<file path="config.mk">
export PLATFORM = ihp-sg13g2
export DESIGN_NAME = timing_gen
export DESIGN_NICKNAME = d
export VERILOG_FILES = /design/src/rtl/timing_gen_pkg.sv /design/src/rtl/timing_gen_phase_div.sv /design/src/rtl/timing_gen.sv
export SDC_FILE = /design/constraint.sdc
export NUM_CORES = 1
export LEC_CHECK = 0
export BUFFER_PORTS_ARGS = -buffer_cell sg13g2_buf_2
export CAP_MARGIN = 30
export CORE_ASPECT_RATIO = 0.8
export CORE_MARGIN = 20
export CORE_UTILIZATION = 45
export DETAILED_ROUTE_END_ITERATION = 10
export HOLD_SLACK_MARGIN = 0.05
export PLACE_DENSITY = 0.66
export SLEW_MARGIN = 20
export SYNTH_ARGS = -nofsm -noshare
export SYNTH_HDL_FRONTEND = slang
export SYNTH_HIERARCHICAL = 1
export SYNTH_SLANG_ARGS = --single-unit
</file>
<file path="constraint.sdc">
create_clock -name sysclk -period 3 [get_ports sysclk]
set_clock_uncertainty 0.15 [all_clocks]
set_input_delay 0.6 -clock sysclk [delete_from_list [all_inputs] [get_ports sysclk]]
set_output_delay 0.6 -clock sysclk [all_outputs]
set_load 0.005 [all_outputs]
</file>
<file path="src/rtl/timing_gen_pkg.sv">
// timing_gen_pkg: shared codes for the 4004 machine-cycle sequencer.
//   ST_*      : 3-bit state codes, A1=0 ... X3=7, in sequencing order.
//   SP_*      : 2-bit subphase codes within a state.
//   strobes_t : one bit per state strobe; bit position equals the state code.
package timing_gen_pkg;

    localparam logic [2:0] ST_A1 = 3'd0;
    localparam logic [2:0] ST_A2 = 3'd1;
    localparam logic [2:0] ST_A3 = 3'd2;
    localparam logic [2:0] ST_M1 = 3'd3;
    localparam logic [2:0] ST_M2 = 3'd4;
    localparam logic [2:0] ST_X1 = 3'd5;
    localparam logic [2:0] ST_X2 = 3'd6;
    localparam logic [2:0] ST_X3 = 3'd7;

    localparam logic [1:0] SP_C1 = 2'd0;   // clk1 subphase
    localparam logic [1:0] SP_G1 = 2'd1;   // gap after clk1
    localparam logic [1:0] SP_C2 = 2'd2;   // clk2 subphase
    localparam logic [1:0] SP_G2 = 2'd3;   // gap after clk2, last of the state

    // Field order puts a12 at bit 0 so a plain shift by the state code
    // produces the matching one-hot strobe set.
    typedef struct packed {
        logic x32;
        logic x22;
        logic x12;
        logic m22;
        logic m12;
        logic a32;
        logic a22;
        logic a12;
    } strobes_t;

    function automatic strobes_t state_strobes(input logic [2:0] st);
        return strobes_t'(8'd1 << st);
    endfunction

endpackage

</file>
<file path="src/rtl/timing_gen_phase_div.sv">
// phase_div: sysclk divider and subphase counter.
//   sysclk : clock, rising edge
//   poc_n  : synchronous active-low reset
//   clr    : synchronous clear, holds both counters at 0
//   sub    : current subphase (SP_C1..SP_G2)
//   tc     : high on the last sysclk of the last subphase of a state
module phase_div
    import timing_gen_pkg::*;
#(
    parameter int CLK_DIV = 2
) (
    input  logic       sysclk,
    input  logic       poc_n,
    input  logic       clr,
    output logic [1:0] sub,
    output logic       tc
);

    // Keep at least one bit so CLK_DIV==1 still elaborates; div then stays 0.
    localparam int DIV_W = (CLK_DIV > 1) ? $clog2(CLK_DIV) : 1;

    logic [DIV_W-1:0] div;
    logic             div_last;

    assign div_last = (div == DIV_W'(CLK_DIV - 1));
    assign tc       = div_last && (sub == SP_G2);

    always_ff @(posedge sysclk) begin
        if (!poc_n || clr) begin
            div <= '0;
            sub <= SP_C1;
        end else if (div_last) begin
            div <= '0;
            sub <= sub + 2'd1;
        end else begin
            div <= div + DIV_W'(1);
        end
    end

endmodule

</file>
<file path="src/rtl/timing_gen.sv">
// timing_gen: machine-cycle sequencer for the 4004 core boards.
//   sysclk      : clock, rising edge
//   poc_n       : synchronous active-low reset
//   run         : 1 free-run, 0 halt at the next machine-cycle boundary
//   clk1, clk2  : two-phase subphase clocks (subphase 0 / subphase 2)
//   a12..x32    : state strobes, one per state A1..X3
//   x21_clk2    : active-low, clk2 of X2
//   x31_clk2    : active-low, clk2 of X3
//   sync_n      : active-low, whole of X3
//   poc         : power-on clear to the other boards
//   halted      : parked in HALT
//   mcycle_cnt  : completed machine cycles, wrapping
// All outputs are registered decodes of the counters, one sysclk behind them.
module timing_gen
    import timing_gen_pkg::*;
#(
    parameter int CLK_DIV    = 2,
    parameter int POC_CYCLES = 2,
    parameter int CNT_W      = 16
) (
    input  logic             sysclk,
    input  logic             poc_n,
    input  logic             run,
    output logic             clk1,
    output logic             clk2,
    output logic             a12,
    output logic             a22,
    output logic             a32,
    output logic             m12,
    output logic             m22,
    output logic             x12,
    output logic             x22,
    output logic             x32,
    output logic             x21_clk2,
    output logic             x31_clk2,
    output logic             sync_n,
    output logic             poc,
    output logic             halted,
    output logic [CNT_W-1:0] mcycle_cnt
);

    localparam logic [0:0] FSM_RUN  = 1'b0;
    localparam logic [0:0] FSM_HALT = 1'b1;

    localparam int POC_W = $clog2(POC_CYCLES + 1);

    logic [0:0]       fsm;
    logic [2:0]       st;
    logic [1:0]       sub;
    logic             tc;
    logic             boundary;
    logic [POC_W-1:0] poc_cnt;
    logic             poc_done;
    strobes_t         strb;

    // In HALT the divider is held cleared so a resume starts at A1/sub0/div0.
    phase_div #(.CLK_DIV(CLK_DIV)) u_phase_div (
        .sysclk (sysclk),
        .poc_n  (poc_n),
        .clr    (fsm == FSM_HALT),
        .sub    (sub),
        .tc     (tc)
    );

    assign boundary = (fsm == FSM_RUN) && tc && (st == ST_X3);
    assign poc_done = (poc_cnt == POC_W'(POC_CYCLES));

    // Counters wrap to A1/0/0 on their own at a boundary, so entering HALT
    // leaves them at 0 without an explicit clear on that edge.
    always_ff @(posedge sysclk) begin
        if (!poc_n) begin
            fsm        <= FSM_RUN;
            st         <= ST_A1;
            mcycle_cnt <= '0;
            poc_cnt    <= '0;
        end else begin
            case (fsm)
                FSM_RUN: begin
                    if (tc)
                        st <= st + 3'd1;
                    if (boundary) begin
                        mcycle_cnt <= mcycle_cnt + CNT_W'(1);
                        if (!poc_done)
                            poc_cnt <= poc_cnt + POC_W'(1);
                        if (!run)
                            fsm <= FSM_HALT;
                    end
                end
                default: begin
                    st <= ST_A1;
                    if (run)
                        fsm <= FSM_RUN;
                end
            endcase
        end
    end

    // poc only drops while decoding RUN, so a final counted boundary that
    // parks in HALT keeps poc high until the resumed A1 appears.
    always_ff @(posedge sysclk) begin
        if (!poc_n) begin
            clk1     <= 1'b0;
            clk2     <= 1'b0;
            strb     <= '0;
            x21_clk2 <= 1'b1;
            x31_clk2 <= 1'b1;
            sync_n   <= 1'b1;
            poc      <= 1'b1;
            halted   <= 1'b0;
        end else begin
            halted <= (fsm == FSM_HALT);
            if (fsm == FSM_RUN) begin
                clk1     <= (sub == SP_C1);
                clk2     <= (sub == SP_C2);
                strb     <= state_strobes(st);
                x21_clk2 <= !((st == ST_X2) && (sub == SP_C2));
                x31_clk2 <= !((st == ST_X3) && (sub == SP_C2));
                sync_n   <= (st != ST_X3);
                if (poc_done)
                    poc <= 1'b0;
            end else begin
                clk1     <= 1'b0;
                clk2     <= 1'b0;
                strb     <= '0;
                x21_clk2 <= 1'b1;
                x31_clk2 <= 1'b1;
                sync_n   <= 1'b1;
            end
        end
    end

    assign a12 = strb.a12;
    assign a22 = strb.a22;
    assign a32 = strb.a32;
    assign m12 = strb.m12;
    assign m22 = strb.m22;
    assign x12 = strb.x12;
    assign x22 = strb.x22;
    assign x32 = strb.x32;

endmodule

</file>
Yosys cells after proc, flatten, opt, wreduce, memory -nomap -nowiden
Index checks and enable logic that the tools add are counted.
- logic and storage cells: 54
- bits of input ports: 3
- bits in registers: 40
- output and inout bits: 31
- mux-type cells: 3
- reductions and logical operators: 15
- bitwise operators: 3
- eq/ne operators: 6
- $add $sub $neg: 5
- shift-type cells: 1
- operator list (operator ; count):
    adder 16 x 1 -> 16 bit (second input constant) ; 1
    << shifter 1 x 3 -> 8 bit (first input constant) ; 1
    == test 2 bit (second input constant) ; 3
    == test 3 bit (second input constant) ; 2
    logical AND 1 bit ; 5
    adder 2 x 1 -> 2 bit (second input constant) ; 2
    AND reduction 2 bit ; 2
    OR reduction 2 bit ; 2
    adder 3 x 1 -> 3 bit (second input constant) ; 1
    zero test 1 bit ; 3
    two-way mux 1 bit ; 3
    != test 3 bit (second input constant) ; 1
    NOT 1 bit ; 3
    AND reduction 3 bit ; 1
    zero test 2 bit ; 1
    adder 1 bit (second input constant) ; 1
    logical OR 1 bit ; 1

Depth between registers and ports, before layout
Gate-level depths: netlist of run 1.
- depth in word-level cells: 6
- mapped depth: 6

Cells and area by module
The synthesis of run 1 kept the hierarchy.
- by module, submodules not included (module ; instances ; seq. area each (um^2) ; area an instance (um^2) ; cells each):
    timing_gen ; 1 ; 1812.6 ; 3011.9 ; 158
    phase_div ; 1 ; 147.0 ; 237.7 ; 12

Least setup slack after synthesis of run 1
OpenSTA, ideal clock, no wires.
- path type: register to register
- start: register u_phase_div.sub[0]
- end: register mcycle_cnt[12]
- path buffers: 1
- setup slack: 1.581 ns
- setup time: 0.122 ns
- stages on the path, launching flop included: 7
- arrival time: 1.148 ns
- path through: dfrbpq_1 > and3_1 > and4_1 > nand3b_1 > buf_1 > nor4_1 > mux2_1
- cells in the longest elaborated chain, start to end: 5
- RTL lines (element ; RTL line ; RTL):
    start, declared ; timing_gen_phase_div.sv:15 ; output logic [1:0] sub,
    start signal, assigned ; timing_gen_phase_div.sv:34 ; sub <= sub + 2'd1;
    == test 2 bit ; timing_gen_phase_div.sv:26 ; assign tc = div_last && (sub == SP_G2);
    logical AND 1 bit ; timing_gen_phase_div.sv:26 ;
    net tc ; timing_gen.sv:50 ; logic tc;
    logical AND 1 bit (2 in series) ; timing_gen.sv:65 ; assign boundary = (fsm == FSM_RUN) && tc && (st == ST_X3);
    AND reduction 2 bit (no line) ; -- ;
    end signal, assigned ; timing_gen.sv:82 ; mcycle_cnt <= mcycle_cnt + CNT_W'(1);
    end, declared ; timing_gen.sv:39 ; output logic [CNT_W-1:0] mcycle_cnt
The timed path passes the listed nets, and every way through them passes these cells.
A chain may end at the register's enable or synchronous reset.

Worst setup path in the final report of run 1
- start: register u_phase_div.sub[0]
- end: register mcycle_cnt[8]
Same word-level chain as after synthesis.

==> summary.txt, run 1 <==
Synth
  – Most frequent cells after synthesis: dfrbpq_1, nor2_1, inv_1
  – Synth area leaders: dfrbpq_1, nor2_1, nand3_1, xnor2_1, a21oi_1
  – Post-Syn Instances: 170
  – Post-synth top area share: 60.3%
  – Most instantiated library cell after synthesis: dfrbpq_1
  – Mapped Area: 3250 um^2
  – Yosys warnings: 4
  – Distinct cells, synth: 28
  – Synth Register Bits: 40
  – XOR/XNOR share of the synthesized area: 4.91%
  – Area leader, netlist: dfrbpq_1
  – Post-synthesis mux area share: 1.68%
  – Simple-Gate Fraction of Synth Area: 22.4%
  – Avg Inst Size Synth: 19.1 um^2
  – Top FF cell, synth: dfrbpq_1
  – Largest family of logic cells by synthesized area: simple AND/OR/NAND/NOR gates
  – Post-synthesis compound-gate area fraction: 5.42%
  – Seq/Total Area, Yosys: 60.3%

Routing
  – TritonRoute pass-1 iters: 4
  – Residual DRC: 0
  – DR vias/cell: 5.18
  – WL/cell: 20.1 um
  – Detailed-route via count: 1301
  – Post-DRT Antenna Nets: 0
  – DRT iter0 DRCs: 52
  – Total wire length: 5.04 mm

Floorplan
  – Core ar.: 6790 um^2
  – Tap Cells: 0
  – Die Wd: 135 um
  – Starting Density: 47.8%
  – Io pins: 34
  – Cell Rows: 19
  – Die Y-Extent: 116 um
  – Die area: 15700 um^2

STA
  – Max-slew violations: 0
  – Maximum clock frequency: 613 MHz
  – Final period utilization: 54.4%
  – Final setup TNS: 0 ps
  – Max-fanout violation count: 0
  – Slew margin rel.: 88.9%
  – Min Tclk post-route: 1630 ps
  – Worst-margin pin slew: 278 ps
  – RSZ-0062 raised after global routing: false
  – Final Setup Violations: 0
  – Hold Fails Final Rpt: 0

Cells and area
  – Fraction of layout cells with a size suffix above 1: 17.5%
  – Inserted Diodes: 0
  – Fin area: 3910 um^2
  – Total Nets Final: 256
  – Filler Cell Count: 368
  – Layout area overhead: 20.3%

CTS
  – CTS root buf: buf_4
  – CTS Hold Buffers Added: 0
  – Cts repair resizes: 0
  – CTS HTree Levels: 3
  – Clock transition at the registers of the reported paths: 40 ps
  – Clock Path Buffers: 2
  – CTS tree: done
  – TritonCTS buffer count: 9
  – Setup Buffers After CTS: 0
  – Clock sink count: 40
  – Later-pin clock latency in the skew report: 230 ps

Placement
  – Detailed Place HPWL: 3.81 mm
  – Placed instance area: 3780 um^2
  – Routability-driven placement congestion ratio: 0.483
  – IO buf count: 33

GRT
  – First-pass GRT wire length: 8.20 mm
  – Initial antenna violation count: 0
  – Largest net degree at the start of global routing: 9
  – Overflow after GRT: 0
  – Overall routing resource usage: 4.84%
  – Number of global-route vias before repair: 1365
  – Metal3 GRT Util: 8.68%
  – Global route hottest layer: Metal2
  – Metal2 Usage GRT: 10.9%
  – Routing usage on Metal4: 0%

Worst setup path
  – CP Max Fanout: 8
  – Critical path capture point type: register
  – Worst Path Required: 2950 ps
  – Crit path DAT: 1580 ps
  – CP startpoint kind: register
  – Crit path kind: reg -> reg

Pwr
  – PwrDens: 247 nW/um^2
  – Peak supply drop: 2.84 mV
  – Leak: 193 nW

Status
  – Status: finished clean

Job
  – Max-Cap Viols: 0

Min path
  – Hold crit path type: reg -> reg
-- final cells by class --
| class | instances | area [um^2] | area share, % |
|---|---|---|---|
| Inverter | 11 | 59.9 | 1.53 |
| Sequential cell | 40 | 1960 | 50.1 |
| Clock buffer | 9 | 131 | 3.34 |
| Multi-Input combinational cell | 111 | 1120 | 28.6 |
| Tie cell | 40 | 290 | 7.43 |
| Timing Repair Buffer | 40 | 350 | 8.96 |
-- layout by cell type, fill, tap and decap left out --
master / instances
a21o_1: 1
a21oi_1: 9
and2_1: 3
and3_1: 2
and4_1: 2
buf_1: 7
buf_2: 33
buf_4: 9
dfrbpq_1: 40
inv_1: 11
mux2_1: 3
nand2_1: 8
nand2_2: 1
nand2b_1: 4
nand3_1: 10
nand3b_1: 3
nand4_1: 4
nor2_1: 22
nor2b_1: 2
nor3_1: 9
nor4_1: 2
nor4_2: 1
o21ai_1: 9
or3_1: 4
or4_1: 1
tiehi: 40
xnor2_1: 6
xor2_1: 5
-- worst paths after layout --
kind         slack (ps)  cells after the start                         end                            start
max                1370                      6  mcycle_cnt[8]$_SDFFE_PN0P_  u_phase_div/sub[0]$_SDFFE_PP0P_
min                 150                      1             clk1$_SDFF_PP0_  u_phase_div/sub[1]$_SDFFE_PP0P_
max reg2reg        1370                      6  mcycle_cnt[8]$_SDFFE_PN0P_  u_phase_div/sub[0]$_SDFFE_PP0P_
min reg2reg         150                      1             clk1$_SDFF_PP0_  u_phase_div/sub[1]$_SDFFE_PP0P_
-- where the power goes --
| part | total, W | internal, W | switching (W) |
|---|---|---|---|
| logic | 0.0000197 | 0.00000604 | 0.0000137 |
| registers | 0.000721 | 0.000718 | 0.00000276 |
| clock network | 0.000225 | 0.000110 | 0.000115 |
| total | 0.000966 | 0.000834 | 0.000132 |
-- metal layers --
layer	wire length [um]	part of all wire, %
Metal5	0	0
Metal2	2550	50
Metal3	2470	49
Metal4	30	0.60
-- stage by stage --
stage                     setup WS (ps)  power, W  std cells  hold slack (ps)  util [%]
after floorplan                    1580  0.000743        208              121         -
after global routing               1270  0.000999        251              185      57.5
after global placement             1410  0.000749        242              133      55.6
final                              1370  0.000966        251              152      57.5
after detailed placement           1400  0.000749        242              140      55.6
after CTS                          1370  0.000974        251              154      57.5
-- flip-flops by register name (all words and copies together), names as in the netlist, 2 cells and up --
signal / cells
mcycle_cnt: 16
st: 3
poc_cnt: 2
u_phase_div/sub: 2
-- critical path, stage by stage (launching register included) --
cell	delay, ps
dfrbpq_1	230
and3_1	190
nand4_1	270
or4_1	270
buf_1	150
or3_1	170
a21oi_1	70
-- cell families (layout without fill, tap and decap cells) --
group,Yosys count,count (layout)
AOI/OAI and AO/OA,19,19
buffers and inverters,17,60
DFF,40,40
and+or+nand+nor,78,78
other,2,40
muxes,3,3
xor gates and xnor gates,11,11
Note: power is estimated with default switching activity, not from simulation.
==> inputs of run 2 (changes only) <==
--- a/config.mk
+++ b/config.mk
@@ -12,7 +12,7 @@
 export CORE_UTILIZATION = 45
 export DETAILED_ROUTE_END_ITERATION = 10
 export HOLD_SLACK_MARGIN = 0.05
-export PLACE_DENSITY = 0.66
+export PLACE_DENSITY = 0.69
 export SLEW_MARGIN = 20
 export SYNTH_ARGS = -nofsm -noshare
 export SYNTH_HDL_FRONTEND = slang
==> constraint.sdc (replaced) <==
create_clock -name sysclk -period 1.4 [get_ports sysclk]
set_clock_uncertainty 0.15 [all_clocks]
set_input_delay 0.28 -clock sysclk [delete_from_list [all_inputs] [get_ports sysclk]]
set_output_delay 0.28 -clock sysclk [all_outputs]
set_load 0.005 [all_outputs]
==> summary.txt, run 2 (synthesis results as in run 1) <==
Routing
  – DRT iter0 DRCs: 34 (-35%)
  – DR vias/cell: 4.98 (-3.9%)
  – Metal3 wire length: 2.41 mm (-2.1%)
  – Detailed-route via count: 1330 (+2.2%)
  – Post-DRT Antenna Nets: 0 (unchanged)
  – Residual DRC: 0 (unchanged)
  – WL/cell: 19.5 um (-2.9%)
  – TritonRoute pass-1 iters: 2 (-2)
  – DR WL Metal4: 13 um (-57%)
  – Metal2 wire length: 2.78 mm (+9.3%)
  – Total wire length: 5.21 mm (+3.3%)

STA
  – Hold Fails Final Rpt: 0 (unchanged)
  – Slew margin rel.: 92.1% (+3.2 points)
  – Worst-margin pin slew: 198 ps (-79.8 ps)
  – Final Setup Violations: 0 (unchanged)
  – Maximum clock frequency: 751 MHz (+23%)
  – Min Tclk post-route: 1330 ps (-301 ps)
  – Max-fanout violation count: 0 (unchanged)
  – RSZ-0062 raised after global routing: false
  – Final period utilization: 95.1% (+41 points)
  – Max-slew violations: 0 (unchanged)

Status
  – Status: finished clean

Worst setup path
  – FF-to-FF setup slack: 70 ps (-1300 ps)
  – Worst Path Required: 1350 ps (-1600 ps)
  – Crit-path cells: and3_2, nand4_1, buf_2, or4_1, buf_8, or3_1, a21oi_1
  – Register-to-Register Path Depth: 7 (+1)
  – Worst R2R Start: u_phase_div/sub[1]$_SDFFE_PP0P_
  – Crit path DAT: 1280 ps (-300 ps)
  – Worst Setup EP: mcycle_cnt[8]$_SDFFE_PN0P_
  – Crit path max-delay family: simple AND/OR/NAND/NOR gates
  – Reg2reg end: mcycle_cnt[8]$_SDFFE_PN0P_
  – CP peak stage delay: 190 ps (-80 ps)
  – Slowest CP cell: dfrbpq_1
  – CP startpoint kind: register
  – Crit path kind: reg -> reg
  – Stages on worst setup path: 7 (+1)
  – CP Max Fanout: 6 (-2)
  – Critical path capture point type: register
  – Launch point of the critical path: u_phase_div/sub[1]$_SDFFE_PP0P_
  – WP buf/inv: 2 (+1)

Floorplan
  – Io pins: 34 (unchanged)
  – Starting Density: 47.8% (unchanged)
  – Cell Rows: 19 (unchanged)
  – Die Y-Extent: 116 um (unchanged)
  – Die area: 15700 um^2 (unchanged)
  – Tap Cells: 0 (unchanged)
  – Core ar.: 6790 um^2 (unchanged)
  – Die Wd: 135 um (unchanged)

Cells and area
  – Largest regs: mcycle_cnt: 16 flops, st: 3 flops
  – Commonest non-fill, non-tap cells in the layout: tiehi, dfrbpq_1, buf_2
  – Most flops, register: mcycle_cnt
  – Total Nets Final: 272 (+6.3%)
  – Layout area overhead: 25.3%
  – Inserted Diodes: 0 (unchanged)
  – Leading cell type in the layout, fill and taps excluded: tiehi
  – Fin area: 4070 um^2 (+4.2%)
  – Final core occ: 60.0% (+2.4 points)
  – Max reg flops: 16 (unchanged)
  – Fraction of layout cells with a size suffix above 1: 19.1% (+1.6 points)

GRT
  – Initial antenna violation count: 0 (unchanged)
  – Number of global-route vias before repair: 1400 (+2.6%)
  – First-pass GRT wire length: 8.22 mm (+0.18%)
  – Overflow after GRT: 0 (unchanged)
  – Overall routing resource usage: 4.81% (-0.032 points)
  – Largest net degree at the start of global routing: 9 (unchanged)

Job
  – Max-Cap Viols: 0 (unchanged)

CTS
  – Clock sink count: 40 (unchanged)
  – Clock Path Buffers: 2 (unchanged)
  – CTS HTree Levels: 3 (unchanged)
  – Clock transition at the registers of the reported paths: 40 ps (about the same)
  – CTS root buf: buf_4
  – TritonCTS buffer count: 9 (unchanged)
  – Later-pin clock latency in the skew report: 220 ps (about the same)
  – CTS tree: done

Placement
  – Routability-driven placement congestion ratio: 0.490 (+1.4%)
  – IO buf count: 33 (unchanged)
  – Placed instance area: 3880 um^2 (+2.6%)
  – Detailed Place HPWL: 3.97 mm (+4.4%)

Pwr
  – PwrDens: 507 nW/um^2 (+110%)
  – Leak: 186 nW (-3.7%)
  – Design Power: 0.00207 W (+110%)
  – Peak supply drop: 4.79 mV (+69%)

Min path
  – Hold crit path type: in -> reg
[run 2: cell count changes in the layout (fill, tap and decap cells not counted), sizes merged]
cell,previous run,this run
dlygate4sd3,0,1
buf,49,64
[run 2: worst min-delay path, stage by stage]
cell	delay [ps]
buf_2	90
nand2b_1	80
nor2_1	40
[run 2: timing repair]
| item | in CTS | in global routing |
|---|---|---|
| pin swaps | 2 | 1 |
| setup buffers | 1 | 2 |
| hold endpoints to repair | 1 | 0 |
| hold buffers | 1 | 0 |
| setup endpoints to repair | 3 | 12 |
| gates resized for setup | 0 | 2 |
| gates cloned | 0 | 0 |
[run 2: how the worst min path moves through the flow]
stage               cells after the start                            start                          to
finish                                  3                            poc_n  u_phase_div/div$_SDFF_PP0_
global route                            3                            poc_n  u_phase_div/div$_SDFF_PP0_
CTS                                     3                            poc_n  u_phase_div/div$_SDFF_PP0_
detailed placement                      1                 poc$_SDFFE_PN1P_            poc$_SDFFE_PN1P_
global placement                        2          poc_cnt[0]$_SDFFE_PN0P_     poc_cnt[0]$_SDFFE_PN0P_
floorplan                               1  u_phase_div/sub[1]$_SDFFE_PP0P_             clk1$_SDFF_PP0_
[run 2: area by class of cell]
class                   instances  area [um^2]
fillers                       365         2720
flip-flops and latches         40         1960
multi-input cells             111         1130
repair buffers                 56          503
tie cells                      40          290
clock buffers                   9          131
inverters                      11         59.9
[run 2: routing by layer]
metal | share of wire, % | up-vias | GRT usage, %
Metal3 | 46 | 5 | 8.38
Metal5 | 0 | - | 0
Metal2 | 53 | 558 | 11.1
Metal4 | 0.25 | 0 | 0
Metal1 | - | 767 | -
[run 2: metrics by stage]
step	setup slack [ps]	TNS (ps)	hold WS [ps]	std cells
4_1_cts	7.75	0	140	265
3_3_place_gp	54.5	0	148	254
3_5_place_dp	-32.9	-70.9	157	254
5_1_grt	1.80	0	140	267
6_report	68.5	0	147	267
2_1_floorplan	18.3	0	121	208
[run 2: power breakdown]
| part | switching [W] | internal (W) | total [W] |
|---|---|---|---|
| clock network | 0.000238 | 0.000235 | 0.000473 |
| logic | 0.0000334 | 0.0000168 | 0.0000502 |
| registers | 0.00000251 | 0.00154 | 0.00154 |
| total | 0.000273 | 0.00179 | 0.00207 |
==> inputs of run 3 (changes only) <==
--- a/config.mk
+++ b/config.mk
@@ -10,9 +10,11 @@
 export CORE_ASPECT_RATIO = 0.8
 export CORE_MARGIN = 20
 export CORE_UTILIZATION = 45
+export CTS_BUF_LIST = sg13g2_buf_8
 export DETAILED_ROUTE_END_ITERATION = 10
 export HOLD_SLACK_MARGIN = 0.05
 export PLACE_DENSITY = 0.69
+export SKIP_CTS_REPAIR_TIMING = 1
 export SLEW_MARGIN = 20
 export SYNTH_ARGS = -nofsm -noshare
 export SYNTH_HDL_FRONTEND = slang
==> summary.txt, run 3 (synthesis results as in run 1) <==
Worst setup path
  – Critical path capture point type: register
  – Launch point of the critical path: u_phase_div/sub[1]$_SDFFE_PP0P_
  – Crit path kind: reg -> reg
  – Crit path max-delay family: simple AND/OR/NAND/NOR gates
  – WP buf/inv: 2 (unchanged)
  – CP Max Fanout: 5 (-1)
  – Crit path DAT: 1280 ps (about the same)
  – Crit-path cells: and3_2, nand4_1, buf_2, or4_1, buf_8, or3_1, a21oi_2
  – Worst R2R Start: u_phase_div/sub[1]$_SDFFE_PP0P_
  – Worst Path Required: 1290 ps (-60 ps)
  – CP peak stage delay: 250 ps (+60 ps)
  – Slowest CP cell: or4_1
  – FF-to-FF setup slack: 10 ps (-60 ps)
  – CP startpoint kind: register

Pwr
  – Seq pwr share: 66.0% (-8.7 points)
  – Switching fraction of total power: 13.3% (+0.081 points)
  – PwrDens: 563 nW/um^2 (+11%)
  – Pint: 0.00203 W (+13%)
  – Leak: 183 nW (-1.8%)
  – Comb power frac: 2.1% (-0.3 points)
  – Clock power frac: 31.8% (+8.9 points)
  – Peak supply drop: 3.85 mV (-19%)
  – Net Sw Power: 0.000312 W (+14%)

STA
  – Worst-margin pin slew: 206 ps (+8.07 ps)
  – Min Tclk post-route: 1390 ps (+56.5 ps)
  – Final Setup Violations: 0 (unchanged)
  – Final period utilization: 99.1% (+4.0 points)
  – Max-fanout violation count: 0 (unchanged)
  – Hold Fails Final Rpt: 0 (unchanged)
  – Final WS setup: 12.0 ps (-56.5 ps)
  – Slew margin rel.: 91.8% (-0.32 points)
  – Maximum clock frequency: 720 MHz (-4.1%)
  – RSZ-0062 raised after global routing: true
  – Max-slew violations: 0 (unchanged)

Placement
  – DP Worst Slack: -32.9 ps (unchanged)
  – IO buf count: 33 (unchanged)
  – Placed instance area: 3880 um^2 (unchanged)
  – Routability-driven placement congestion ratio: 0.490 (unchanged)
  – Detailed Place HPWL: 3.97 mm (unchanged)

CTS
  – Clock transition at the registers of the reported paths: 30 ps (about the same)
  – Clock Path Buffers: 2 (unchanged)
  – CTS HTree Levels: 3 (unchanged)
  – Later-pin clock latency in the skew report: 170 ps (-50 ps)
  – CTS tree: done
  – CTS root buf: buf_8
  – TritonCTS buffer count: 9 (unchanged)
  – Clock sink count: 40 (unchanged)

Cells and area
  – Fraction of layout cells with a size suffix above 1: 20.1% (+1.0 points)
  – Leading cell type in the layout, fill and taps excluded: tiehi
  – Largest regs: mcycle_cnt: 16 flops, st: 3 flops
  – Filler Cell Count: 360 (-1.4%)
  – Commonest non-fill, non-tap cells in the layout: tiehi, dfrbpq_1, buf_2
  – Total Nets Final: 273 (+0.37%)
  – Inserted Diodes: 0 (unchanged)
  – Layout area overhead: 28.2%
  – Max reg flops: 16 (unchanged)
  – Fin area: 4170 um^2 (+2.3%)
  – Most flops, register: mcycle_cnt

Routing
  – Uppermost layer routed: Metal4
  – Metal3 wire length: 2.41 mm (-0.12%)
  – DR WL Metal4: 40 um (+210%)
  – Metal2 wire length: 2.81 mm (+1.1%)
  – Detailed-route via count: 1336 (+0.45%)
  – WL/cell: 19.6 um (+0.70%)
  – Post-DRT Antenna Nets: 0 (unchanged)
  – Residual DRC: 0 (unchanged)
  – DRT iter0 DRCs: 38 (+12%)
  – DR vias/cell: 4.99 (about the same)
  – Total wire length: 5.27 mm (+1.1%)
  – TritonRoute pass-1 iters: 3 (+1)

Floorplan
  – Tap Cells: 0 (unchanged)
  – Die Wd: 135 um (unchanged)
  – Io pins: 34 (unchanged)
  – Core ar.: 6790 um^2 (unchanged)
  – Cell Rows: 19 (unchanged)
  – Die Y-Extent: 116 um (unchanged)
  – Starting Density: 47.8% (unchanged)
  – Die area: 15700 um^2 (unchanged)

Job
  – Max-Cap Viols: 0 (unchanged)

GRT
  – Initial antenna violation count: 0 (unchanged)
  – First-pass GRT wire length: 8.23 mm (+0.17%)
  – Largest net degree at the start of global routing: 9 (unchanged)
  – Number of global-route vias before repair: 1394 (-0.43%)
  – Overall routing resource usage: 4.83% (+0.019 points)
  – Overflow after GRT: 0 (unchanged)

Min path
  – Hold crit path type: in -> reg
  – Hold_sp: run

Status
  – Status: finished clean
[run 3: path summary, 6_finish.rpt]
path,endpoint,cells after the start
worst max register to register,mcycle_cnt[14]$_SDFFE_PN0P_,7
worst min-delay path,fsm$_SDFF_PN0_,2
worst max-delay path,mcycle_cnt[14]$_SDFFE_PN0P_,7
worst min register to register,poc$_SDFFE_PN1P_,1
[run 3: per-layer routing]
metal | vias up | GRT usage (%)
Metal3 | 6 | 8.31
Metal2 | 562 | 11.3
Metal4 | 0 | 0
Metal1 | 768 | -
Metal5 | - | 0
[run 3: layout make-up]
class                           count  area, um^2  share of cell area [%]
Tie cell                           40         290                    6.97
Inverter                           11        59.9                    1.44
Multi-Input combinational cell    111        1140                    27.4
Timing Repair Buffer               57         503                    12.1
Sequential cell                    40        1960                    47.1
Clock buffer                        9         212                    5.10
[run 3: per-stage QoR]
stage                     total power (W)  hold WS (ps)  TNS (ps)  util (%)  cells
final                             0.00235          82.0         0      61.3    268
after global routing              0.00241          66.0      -141      61.3    268
after CTS                         0.00236          75.4     -83.7      60.2    263
after detailed placement          0.00161           157     -70.9      57.1    254
after global placement            0.00161           148         0      57.1    254
after floorplan                   0.00159           121         0         -    208
[run 3: worst reg2reg max path, stage by stage (launching register included)]
cell and delay [ps]:
dfrbpq_1 180, and3_2 150, nand4_1 100, buf_2 110
or4_1 250, buf_8 110, or3_1 140, a21oi_2 70
[run 3: power by group through the flow]
stage	registers [W]	logic, W	clock network, W
floorplan	0.00156	0.0000294	0
global placement	0.00156	0.0000475	0
detailed placement	0.00156	0.0000470	0
CTS	0.00155	0.0000474	0.000766
global route	0.00155	0.0000583	0.000806
finish	0.00155	0.0000499	0.000747
